<file path="src/rtl/imem_loader.sv">
// imem_loader: fills instruction memory from a little-endian byte stream
// (16-bit word count, then count 32-bit words) and releases the core reset
// only after every word has been written.
//
// state  | meaning
// -------+--------------------------------------------------------------
// LEN_LO | waiting for the low byte of the word count
// LEN_HI | waiting for the high byte of the word count, then range check
// DATA   | collecting the four bytes of the current word, LSB first
// WRITE  | one-cycle memory write of the assembled word
// DONE   | load complete, core released, further bytes refused
// ERROR  | count exceeded memory depth, core held in reset
module imem_loader #(
  parameter int NUM_INSTR = 1024
) (
  input  logic        clk,
  input  logic        n_rst,
  input  logic        load_req,
  input  logic        in_valid,
  input  logic [7:0]  in_data,
  output logic        in_ready,
  output logic        imem_we,
  output logic [31:0] imem_addr,
  output logic [31:0] imem_wdata,
  output logic        core_n_rst,
  output logic        done,
  output logic        error
);

  typedef enum logic [2:0] {
    LEN_LO = 3'd0,
    LEN_HI = 3'd1,
    DATA   = 3'd2,
    WRITE  = 3'd3,
    DONE   = 3'd4,
    ERROR  = 3'd5
  } state_t;

  // 17 bits so a count of 65535 still compares correctly against the depth
  localparam logic [16:0] MAX_CNT = 17'(NUM_INSTR);

  state_t      state;
  logic [15:0] count;
  logic [15:0] word_idx;
  logic [1:0]  byte_idx;
  logic [31:0] word;
  logic        accept;
  logic [15:0] len_full;
  logic [15:0] word_idx_nxt;

  // Byte acceptance is combinational so a restart request blocks the byte on the same cycle
  always_comb begin
    in_ready     = ((state == LEN_LO) || (state == LEN_HI) || (state == DATA)) && !load_req;
    accept       = in_valid && in_ready;
    len_full     = {in_data, count[7:0]};
    word_idx_nxt = word_idx + 16'd1;
  end

  // Write port is decoded from state so a write in flight is never cut short by load_req
  always_comb begin
    imem_we    = (state == WRITE);
    imem_addr  = {14'd0, word_idx, 2'b00};
    imem_wdata = word;
  end

  // Sequencer: load_req overrides every transition and clears all progress
  always_ff @(posedge clk or negedge n_rst) begin
    if (!n_rst) begin
      state      <= LEN_LO;
      count      <= '0;
      word_idx   <= '0;
      byte_idx   <= '0;
      word       <= '0;
      core_n_rst <= 1'b0;
      done       <= 1'b0;
      error      <= 1'b0;
    end else if (load_req) begin
      state      <= LEN_LO;
      count      <= '0;
      word_idx   <= '0;
      byte_idx   <= '0;
      word       <= '0;
      core_n_rst <= 1'b0;
      done       <= 1'b0;
      error      <= 1'b0;
    end else begin
      case (state)
        LEN_LO: begin
          if (accept) begin
            count[7:0] <= in_data;
            state      <= LEN_HI;
          end
        end
        LEN_HI: begin
          if (accept) begin
            count[15:8] <= in_data;
            if (len_full == 16'd0) begin
              state      <= DONE;
              done       <= 1'b1;
              core_n_rst <= 1'b1;
            end else if ({1'b0, len_full} > MAX_CNT) begin
              state <= ERROR;
              error <= 1'b1;
            end else begin
              state    <= DATA;
              word_idx <= '0;
              byte_idx <= '0;
            end
          end
        end
        DATA: begin
          if (accept) begin
            word[{byte_idx, 3'b000} +: 8] <= in_data;
            byte_idx                      <= byte_idx + 2'd1;
            if (byte_idx == 2'd3) begin
              state <= WRITE;
            end
          end
        end
        WRITE: begin
          word_idx <= word_idx_nxt;
          if (word_idx_nxt == count) begin
            state      <= DONE;
            done       <= 1'b1;
            core_n_rst <= 1'b1;
          end else begin
            state <= DATA;
          end
        end
        DONE: begin
          state <= DONE;
        end
        ERROR: begin
          state <= ERROR;
        end
        default: begin
          state <= LEN_LO;
        end
      endcase
    end
  end

endmodule

</file>
<file path="config.mk">
export PLATFORM = ihp-sg13g2
export DESIGN_NAME = imem_loader
export DESIGN_NICKNAME = d
export VERILOG_FILES = /design/src/rtl/imem_loader.sv
export SDC_FILE = /design/constraint.sdc
export NUM_CORES = 1
export LEC_CHECK = 0
export BUFFER_PORTS_ARGS = -buffer_cell sg13g2_buf_2
export CORE_UTILIZATION = 50
export DETAILED_ROUTE_END_ITERATION = 10
export PLACE_DENSITY_LB_ADDON = 0.2
export SLEW_MARGIN = 40
export SYNTH_ARGS = -nofsm -noshare
export SYNTH_HDL_FRONTEND = slang
export SYNTH_SLANG_ARGS = --single-unit
</file>
<file path="constraint.sdc">
create_clock -name clk -period 1.9 [get_ports clk]
set_input_delay 0.38 -clock clk [delete_from_list [all_inputs] [get_ports clk]]
set_output_delay 0.38 -clock clk [all_outputs]
set_load 0.05 [all_outputs]
</file>
Word level (Yosys, flattened, before mapping) --
Cells that the tools add are included.
Cells by class: add/subtract/negate cells 3, $lt $le $gt $ge 1, reductions and logical operators 22, shift-type cells 2, equal/unequal tests 16, muxes and demuxes 38
Operator list (number):
- 2-to-1 mux 32 bit | 3
- 2-to-1 mux 16 bit | 5
- bitwise mux 32 bit | 1
- one-hot mux 16 bit (2 select lines) | 1
- variable shift 8 x 7 -> 32 bit, first input constant | 1
- indexed part select 8 x 7 -> 32 bit | 1
- 2-to-1 mux 3 bit | 8
- 2-to-1 mux 8 bit | 3
- one-hot mux 3 bit (6 select lines) | 1
- adder 16 x 1 -> 16 bit, second input constant | 1
- equality test 16 bit | 1
- greater-than comparator 16 x 11 -> 1 bit, second input constant | 1
- zero test 16 bit | 1
- AND reduction 4 bit | 4
- inequality test 3 bit, second input constant | 5
- 2-to-1 mux 2 bit | 5
- nonzero test 2 bit | 5
- 2-to-1 mux 1 bit | 9
- inequality test 3 x 2 -> 1 bit, second input constant | 3
- negator 5 -> 7 bit | 1
- equality test 3 x 2 -> 1 bit, second input constant | 2
- equality test 3 bit, second input constant | 2
- AND reduction 2 bit | 3
- nonzero test 3 bit | 2
- other kinds (11) | 13
Word-level totals: bits of input ports 12, word-level logic and storage cells 90, output and inout port bits 69, register bits 71

Longest topological paths before layout --
Gate-level depths: netlist of run 1.
word-level depth 8, gate-level depth with buffers 10, gate-level depth less buffers 6

Least setup slack after synthesis of run 1 --
Ideal clock, no wire load.
kind in2reg, start input port in_data[1], end register word_idx[12], cell stages on the path 10, setup slack 378 ps, buffers on the path 4, data arrival time 1397 ps, cells stage by stage buf_4 -> nor4_1 -> nand3_1 -> buf_2 -> xor2_1 -> nand3_1 -> buf_4 -> buf_8 -> a221oi_1 -> o21ai_1
On the way: cells in the longest elaborated chain, start to end 3, elaborated cells between the ends (all ways) 5
Ends and longest elaborated chain:
- from (decl) | line 20 | input logic [7:0] in_data,
- greater-than comparator 16 x 11 -> 1 bit / zero test 16 bit (equally long branches) | line 101, 97
- inequality test 3 bit (no line)
- AND reduction 4 bit (no line) (*)
- to (signal assigned) | line 121 | word_idx <= word_idx_nxt;
- to (decl) | line 44 | logic [15:0] word_idx;
Mark *: on every way between the ends. The rest lies on a longest branch, timed or not. A chain may end at the register's enable or synchronous reset.

Final worst setup path of run 1 --
start register word_idx[0], end register state[1]
On the way: cells in the longest elaborated chain, start to end 5
Ends and longest elaborated chain:
- adder 16 x 1 -> 16 bit | line 56 | word_idx_nxt = word_idx + 16'd1;
- equality test 16 bit | line 122 | if (word_idx_nxt == count) begin
- 2-to-1 mux 3 bit | line 122
- one-hot mux 3 bit (6 select lines) | line 87 | case (state)
- 2-to-1 mux 3 bit | line 77 | end else if (load_req) begin
- to (signal assigned) | line 78 | state <= LEN_LO;
- to (signal assigned) | line 91 | state <= LEN_HI;
- to (signal assigned) | line 123 | state <= DONE;
- to (decl) | line 42 | state_t state;
Every way passes these cells.

==> qor.yml, run 1 <==
run_status:
  status: "finished, violations left"
  violations: "max-fanout violations"
floorplanning:
  die_area_sq_um: 25700
  core-area_sq_um: 15100
  nWellTaps: 0
  start_util_pct: 52.1
  row_count: 32
  die_width_um: 160
  die_y_um: 160
  io_pins: 81
global_routing:
  grt_pass1_wl_um: 25900
  grt_max_degree: 17
  overflow: 0
  grtUsageTotal_pct: 8.71
  antenna_found_initial: 0
  grt_pass1_vias: 3989
worst_setup_path:
  required_ps: 2100
  rr_worst_depth: 6
  cp_num_buf_inv: 0
  startpoint_type: "flip-flop"
  crit_arrival_ps: 1790
  critPathKind: "flip-flop to flip-flop"
  critPathMaxFanout: 8
  crit_chain: "nand4_1 > nor4_2 > mux2_1 > o21ai_1 > and4_1 > a21oi_1"
  cpPeakStageDelay_ps: 320
  cpLargestDelayFamily: "simple AND/OR/NAND/NOR gates"
  slowest_stage: "nor4_2"
  path_depth: 6
  endpoint_kind: "flip-flop"
logic_synthesis:
  synth_cells: 527
  synth_seq_cells: 71
  yosysWarnings: 1
  ys_seq_area_share_pct: 44.3
  synth_top_area_share_pct: 44.3
  syn_area_sq_um: 7860
  synth.area.top_cells: "dfrbpq_1, nand2_1, a21oi_1"
  avgSynthCellArea_sq_um: 14.9
  synth.distinct_cells: 34
  yosysTopAreaCell: "dfrbpq_1"
clocking:
  htree_levels: 4
  clock_path_buffers: 2
  numCtsBuffers: 17
  cts_tree: "built"
  post_cts_resized: 0
  cts_setup_buffers: 0
  root_buffer: "buf_4"
  clk_pin_slew_worst_paths_ps: 30
  cts_hold_buf: 0
  cts.sinks: 71
  clk_latency_ps: 340
finish:
  drive_gt1_share_pct: 14.8
  area_growth_pct: 11.1
  num_antenna_cells: 0
  nets: 627
  fillerInstances: 835
sta:
  fin_crit_sh_pct: 83.6
  fmax_mhz: 630
  worst_pin_slew_ps: 335
  rsz0062_at_grt: "no"
  fin_skew_ps: 6.54
  hold_viol_final: 0
  fin_crit_ps: 1590
  slew_headroom_pct: 86.7
  finalSetupTns_ps: 0
  drv_slew: 0
  drv_fanout: 1
  setup_violations: 0
route:
  drtIter0Drc: 339
  drtPass1Iterations: 5
  post_drt_wl_per_cell_um: 26.2
  totalWireLength_um: 16300
  vias: 3969
  ant_nets: 0
  drc_errors: 0
  viasPerCell: 6.38
pwr:
  leakage_nw: 435
  powerDensity_nw_per_um2: 410
  p_total_mw: 3.58
  ir_worst_vdd_mv: 8.18
min_path:
  hp-class: "input port to flip-flop"
  min_path_cells: 2
placed_design:
  port_buffers: 64
  place_congestion: 0.505
  hpwl_um: 12800
flow_run:
  drv_cap: 0
cells in the final DEF (no fill, tap or decap), drive strengths merged:
| master | count |
|---|---|
| inv | 34 |
| and3 | 5 |
| or2 | 3 |
| nand2b | 22 |
| and2 | 10 |
| xor2 | 6 |
| nand3b | 5 |
| or4 | 2 |
| a21oi | 43 |
| xnor2 | 8 |
| o21ai | 39 |
| a21o | 2 |
| or3 | 2 |
| and4 | 2 |
| nor3 | 13 |
| nor4 | 11 |
| nand4 | 15 |
| tielo | 16 |
| a221oi | 19 |
| nor2 | 22 |
| nand3 | 29 |
| nand2 | 86 |
| buf | 139 |
| nor2b | 8 |
| mux2 | 10 |
| dfrbpq | 71 |
report_power, final:
| group | total [mW] | internal, mW | switching (mW) |
|---|---|---|---|
| sequential | 2.13 | 2.09 | 0.0375 |
| clock | 1.07 | 0.648 | 0.424 |
| combinational | 0.383 | 0.134 | 0.250 |
| total | 3.58 | 2.87 | 0.711 |
stage by stage:
stage / worst slack (ps) / hold WS (ps) / util, % / instance area (sq um) / instances
after floorplan: 378 / 270 / - / 7970 / 542
after global placement: 270 / 283 / 54.9 / 8290 / 596
after detailed placement: 186 / 289 / 54.9 / 8290 / 596
after CTS: 295 / 247 / 57.9 / 8730 / 622
after global routing: 154 / 245 / 57.9 / 8730 / 622
final: 312 / 259 / 57.9 / 8730 / 622
path summary, 6_finish.rpt:
check	start	endpoint	slack, ps
max	word_idx[0]	state[1]	310
min	load_req	error	260
max reg2reg	word_idx[0]	state[1]	310
min reg2reg	count[14]	count[14]	290
max in group asynchronous	n_rst	count[9]	1060
min in group asynchronous	n_rst	imem_wdata[20]	270
worst reg2reg max path, stage delays in order (launching register included):
cell	delay (ps)
dfrbpq_1	270
nand4_1	300
nor4_2	320
mux2_1	230
o21ai_1	80
and4_1	190
a21oi_1	80
sequential cells by signal (all words and copies together) (netlist names):
signal / flops
word_idx: 16
imem_wdata: 32
done: 1
byte_idx: 2
error: 1
state: 3
count: 16
cells in the mapped netlist:
library cell  number
nand2_1           85
dfrbpq_1          71
a21oi_1           43
buf_1             41
o21ai_1           39
nand3_1           29
inv_1             25
nand2b_1          22
nor2_1            21
a221oi_1          19
nand4_1           15
buf_2             14
and2_1            10
mux2_1            10
nor3_1             9
xnor2_1            8
buf_8              7
nor2b_1            7
nor4_1             7
buf_4              6
xor2_1             6
and3_1             5
nand3b_1           5
nor3_2             4
nor4_2             4
or2_1              3
a21o_1             2
and4_1             2
or3_1              2
or4_1              2
nand2_2            1
nor2_2             1
nor2b_2            1
tielo              1
cell type report:
type                    count  area [sq um]  share of cell area [%]
flip-flops and latches     71          3480                    39.8
repair buffers            122          1000                    11.5
multi-input cells         362          3560                    40.8
clock inverters             9          49.0                   0.561
clock buffers              17           392                    4.49
tie cells                  16           116                    1.33
inverters                  25           136                    1.56
per-layer routing:
metal	GRT usage (%)	routed length [um]	up-vias
Metal2	21.7	8340	1841
Metal3	14.0	7390	122
Metal4	0.0353	559	0
Metal1	-	-	2006
Metal5	0	0	-
cell families (layout without fill, tap and decap cells):
| group | count (synthesis) | count (layout) | share of synthesized area, % |
|---|---|---|---|
| AOI/OAI and AO/OA | 103 | 103 | 13.3 |
| muxes | 10 | 10 | 2.31 |
| and+or+nand+nor | 235 | 235 | 27.1 |
| other | 1 | 16 | 0.0923 |
| buffers and inverters | 93 | 173 | 10.3 |
| DFF | 71 | 71 | 44.3 |
| xor gates and xnor gates | 14 | 14 | 2.59 |
Power figures use the tool's default switching activity.
==> inputs of run 2 (changes only) <==
Settings changed: ABC_AREA set to 1.
Clock period 1.9 ns to 1.5 ns, I/O delays scaled along.
==> run 2 against run 1 <==
Against the previous run: the run ends with max-fanout violations, negative setup slack unresolved; via count is 14% lower; critical path depth is 10 higher; critical path type unchanged; combinational power grew to 3.2 times the previous value; worst setup slack worse by 650 ps.
==> qor.yml, run 2 <==
placed_design:
  port_buffers: 64
  hpwl_um: 10800
  place_congestion: 0.515
  dp_cells: 585
worst_setup_path:
  path_depth: 16
  reg2reg_to: "done"
  r2r_slack_ps: -340
  cp_num_buf_inv: 2
  critPathMaxFanout: 3
  slowest_stage: "dfrbpq_2"
  endpoint_kind: "flip-flop"
  crit_chain: "nand3_1 > nor3_2 > nand4_1 > nor3_2 > buf_2 > nand2_1 > xor2_1 > xor2_1 > nand3_1 > nor2b_2 > nand3_1 > buf_4 > nand2_2 > nand2_1 > nand2_1 > nand2_1"
  cpLargestDelayFamily: "simple AND/OR/NAND/NOR gates"
  cpPeakStageDelay_ps: 190
  crit_end: "done"
  rr_worst_depth: 16
  critPathKind: "flip-flop to flip-flop"
  crit-reg2reg-launch: "word_idx[2]"
  required_ps: 1720
  startpoint_type: "flip-flop"
  critical_path.most_common_cell: "nand2_1"
  crit_path_start: "word_idx[2]"
  crit_arrival_ps: 2050
clocking:
  numCtsBuffers: 17
  root_buffer: "buf_4"
  clk_pin_slew_worst_paths_ps: 30
  clock_path_buffers: 2
  htree_levels: 4
  cts.sinks: 71
  clk_latency_ps: 330
  cts_tree: "built"
logic_synthesis:
  synth.area.top_cells: "dfrbpq_1, nand2_1, o21ai_1"
  synth_top_area_share_pct: 53.5
  synth_cells: 448
  synth_comb_area_leader: "simple AND/OR/NAND/NOR gates"
  syn_area_sq_um: 6500
  yosysMostFrequentCell: "nand2_1"
  avgSynthCellArea_sq_um: 14.5
  synth-simple-area-share_pct: 24.8
  yosysWarnings: 1
  yosysTopAreaCell: "dfrbpq_1"
  synth_xor_area_share_pct: 3.13
  ys_seq_area_share_pct: 53.5
  ys.flop_type: "dfrbpq_1"
  synth_common_cells: "nand2_1, dfrbpq_1, o21ai_1"
  synth_seq_cells: 71
  synthMuxAreaShare_pct: 0.279
  synth.distinct_cells: 23
  synth_compound_area_share_pct: 11.0
sta:
  rsz0062_at_grt: "yes"
  hold_viol_final: 0
  slew_headroom_pct: 86.3
  fin_skew_ps: 4.26
  fin_crit_ps: 1840
  drv_fanout: 1
  finalSetupTns_ps: -978
  fmax_mhz: 544
  drv_slew: 0
  worst_slack_ps: -338
  setup_violations: 4
  worst_pin_slew_ps: 343
  holdWs_ps: 207
  fin_crit_sh_pct: 123
global_routing:
  grt_pass1_vias: 3419
  antenna_found_initial: 0
  grt_pass1_wl_um: 21200
  grt_max_degree: 17
  overflow: 0
  grtUsageTotal_pct: 8.48
route:
  viasPerCell: 5.53
  vias: 3409
  drc_errors: 0
  ant_nets: 0
  post_drt_wl_per_cell_um: 22.1
  drtIter0Drc: 178
  drtPass1Iterations: 4
  totalWireLength_um: 13600
finish:
  nets: 622
  area_growth_pct: 26.8
  fin_cells: 617
  final_cell_mix: "nand2_1, buf_2, o21ai_1, dfrbpq_1, buf_1"
  layout_commonest_cell: "nand2_1"
  drive_gt1_share_pct: 20.7
  largest_reg_flops: 32
  num_antenna_cells: 0
floorplanning:
  nWellTaps: 0
  start_util_pct: 52.1
  io_pins: 81
  core-area_sq_um: 12500
  row_count: 29
  die_area_sq_um: 22200
  die_y_um: 149
  die_width_um: 149
run_status:
  status: "finished, violations left"
  violations: "max-fanout violations, negative setup slack"
min_path:
  hp-class: "input port to flip-flop"
flow_run:
  drv_cap: 0
pwr:
  powerDensity_nw_per_um2: 680
  leakage_nw: 311
  ir_worst_vdd_mv: 7.27
-- run 2: cell count changes in the layout (fill, tap and decap cells not counted), sizes merged, moves of 17 or more --
| cell | previous run | this run |
|---|---|---|
| nand2 | 86 | 122 |
| a21oi | 43 | 8 |
| inv | 34 | 64 |
| buf | 139 | 168 |
| o21ai | 39 | 68 |
| a221oi | 19 | 0 |
| nand2b | 22 | 5 |
-- run 2: worst min path at each step --
stage | startpoint | end | slack (ps) | cells after the start
floorplan | count[13] | count[13] | 270 | 2
global placement | imem_wdata[19] | imem_wdata[19] | 280 | 2
detailed placement | imem_wdata[21] | imem_wdata[21] | 280 | 2
CTS | in_valid | state[0] | 190 | 4
global route | in_valid | state[0] | 200 | 4
finish | in_valid | state[0] | 210 | 4
-- run 2: tightest hold or removal path, stage by stage --
cell     delay [ps]
buf_2            60
nor2_1           40
inv_1            50
o21ai_1          50
-- run 2: cells by family (layout without fill, tap and decap cells) --
family                    Yosys count  in the layout
other                               1             16
AOI/OAI and AO/OA                  78             78
muxes                               1              1
buffers and inverters              78            232
and+or+nand+nor                   205            205
DFF                                71             71
xor gates and xnor gates           14             14
-- run 2: routing by layer --
layer   wire length, um  GRT usage, %  up-vias
Metal2             7160          20.7     1514
Metal4              588         0.559        2
Metal3             5850          13.5       95
Metal1                -             -     1798
Metal5               23             0        -
-- run 2: what timing repair did --
item | CTS | global route
gates resized for setup | 3 | 26
pin swaps | 2 | 10
cloned | 0 | 0
endpoints found under the setup margin | 4 | 25
setup buffers | 11 | 3
hold buffers | 0 | 0
-- run 2: final cells by class --
class,instances,area [sq um]
clock buffers,17,392
clock inverters,9,49.0
fillers,632,4230
inverters,55,301
multi-input cells,298,2630
flip-flops and latches,71,3480
tie cells,16,116
repair buffers,151,1270
-- run 2: report_power, final --
group	total [mW]	switching, mW	internal [mW]
Combinational	1.22	0.849	0.369
Sequential	3.04	0.113	2.92
Clock	1.35	0.528	0.821
Total	5.60	1.49	4.11
-- run 2: stage by stage --
stage / power [mW] / area [sq um] / util (%) / setup slack, ps
6_report: 5.60 / 8240 / 66.1 / -338
5_1_grt: 5.85 / 8240 / 66.1 / -537
2_1_floorplan: 3.84 / 6620 / - / -471
3_3_place_gp: 4.23 / 7650 / 61.3 / -301
4_1_cts: 5.60 / 8150 / 65.4 / -285
3_5_place_dp: 4.25 / 7650 / 61.3 / -332
==> inputs of run 3 (changes only) <==
Settings changed: ABC_AREA 1 to 0.
Clock period 1.5 ns to 1.8 ns, I/O delays scaled along.
==> run 3 against run 2 <==
Against the previous run: the run ends with max-fanout violations unresolved; maximum frequency up 13%; routed wire length up 19%; combinational power down 66%; first-iteration DRC count up 99%; worst hold slack better by 56 ps; highest routed layer unchanged; final cell count up 0.97%.
==> qor.yml, run 3 (synthesis gave the netlist of run 1 again) <==
route:
  drt-metal2-wl_um: 8330
  dr.max_layer_used: "Metal5"
  drc_errors: 0
  dr_wl_metal4_um: 766
  vias: 3980
  post_drt_wl_per_cell_um: 26.0
  drtIter0Drc: 354
  ant_nets: 0
  totalWireLength_um: 16200
  drtPass1Iterations: 5
  metal3_length_um: 7010
  viasPerCell: 6.39
worst_setup_path:
  cpPeakStageDelay_ps: 280
  slowest_stage: "dfrbpq_1"
  endpoint_kind: "flip-flop"
  cpLargestDelayFamily: "simple AND/OR/NAND/NOR gates"
  crit_chain: "nand4_1 > buf_1 > nor4_2 > xnor2_1 > o21ai_1 > nand4_1 > o21ai_1"
  startpoint_type: "flip-flop"
  required_ps: 2000
  critPathMaxFanout: 8
  crit_arrival_ps: 1820
  cp_num_buf_inv: 1
  critPathKind: "flip-flop to flip-flop"
finish:
  final_area_sq_um: 8750
  largest_reg_flops: 32
  layout_commonest_cell: "nand2_1"
  nets: 628
  final_cell_mix: "nand2_1, dfrbpq_1, buf_2"
  drive_gt1_share_pct: 15.2
  area_growth_pct: 11.3
  post-route-util_pct: 57.9
  num_antenna_cells: 0
clocking:
  cts.sinks: 71
  htree_levels: 4
  clk_pin_slew_worst_paths_ps: 30
  clk_latency_ps: 330
  cts_hold_buf: 0
  root_buffer: "buf_4"
  cts_tree: "built"
  numCtsBuffers: 17
  clock_path_buffers: 2
  cts_setup_buffers: 0
  post_cts_resized: 0
sta:
  hold_viol_final: 0
  fmax_mhz: 615
  rsz0062_at_grt: "no"
  drv_slew: 0
  drv_fanout: 1
  setup_violations: 0
  finalSetupTns_ps: 0
  fin_crit_ps: 1630
  fin_skew_ps: 6.62
  holdWs_ps: 264
  slew_headroom_pct: 87.3
  worst_pin_slew_ps: 318
  fin_crit_sh_pct: 90.3
global_routing:
  grt_pass1_vias: 3898
  grt_max_degree: 17
  grtUsageTotal_pct: 8.53
  antenna_found_initial: 0
  overflow: 0
  grt_pass1_wl_um: 25200
floorplanning:
  io_pins: 81
  core-area_sq_um: 15100
  nWellTaps: 0
  start_util_pct: 52.1
  die_width_um: 160
  row_count: 32
  die_y_um: 160
  die_area_sq_um: 25700
placed_design:
  placed_cell_area_sq_um: 8310
  hpwl_um: 12600
  place_congestion: 0.505
  port_buffers: 64
flow_run:
  drv_cap: 0
pwr:
  p_total_mw: 3.79
  ir_worst_vdd_mv: 7.34
  powerDensity_nw_per_um2: 433
  leakage_nw: 435
run_status:
  violations: "max-fanout violations"
  status: "finished, violations left"
min_path:
  hp-class: "input port to asynchronous set/reset pin"
run 3: cell count changes in the layout (fill, tap and decap cells not counted), sizes merged, moves of 19 or more:
cell / previous run / this run
buf: 168 / 140
a21oi: 8 / 43
a221oi: 0 / 19
inv: 64 / 34
nand2: 122 / 86
o21ai: 68 / 39
run 3: worst paths after layout:
kind,from,end,slack [ps],cells after the start
max,word_idx[4],done,170,7
min,n_rst,imem_wdata[10],260,1
max reg2reg,word_idx[4],done,170,7
min reg2reg,count[9],count[9],290,2
max in group asynchronous,n_rst,imem_wdata[4],1060,3
min in group clk,in_data[3],imem_wdata[3],270,3
run 3: metrics by stage:
step / cells / setup slack [ps]
after detailed placement: 597 / 65.3
after global routing: 623 / 25.1
final: 623 / 175
after floorplan: 542 / 280
after global placement: 597 / 74.1
after CTS: 623 / 172
run 3: worst reg2reg max path, stage delays in order, from the launching register on:
cell	delay, ps
dfrbpq_1	280
nand4_1	180
buf_1	180
nor4_2	270
xnor2_1	120
o21ai_1	190
nand4_1	170
o21ai_1	110
run 3: final cells by class:
class                           instances  area, sq um
Clock buffer                           17          392
Clock inverter                          9         49.0
Fill cell                             835         6350
Inverter                               25          136
Multi-Input combinational cell        362         3560
Sequential cell                        71         3480
Tie cell                               16          116
Timing Repair Buffer                  123         1010
run 3: power by group:
| group | switching [mW] | internal, mW | total, mW |
|---|---|---|---|
| clock network | 0.443 | 0.684 | 1.13 |
| registers | 0.0373 | 2.21 | 2.24 |
| logic | 0.272 | 0.143 | 0.415 |
| total | 0.752 | 3.03 | 3.79 |
run 3: layer usage:
layer	up-vias	track usage, %
Metal2	1823	22.1
Metal1	2013	-
Metal5	-	0
Metal4	6	0.0529
Metal3	138	13.0
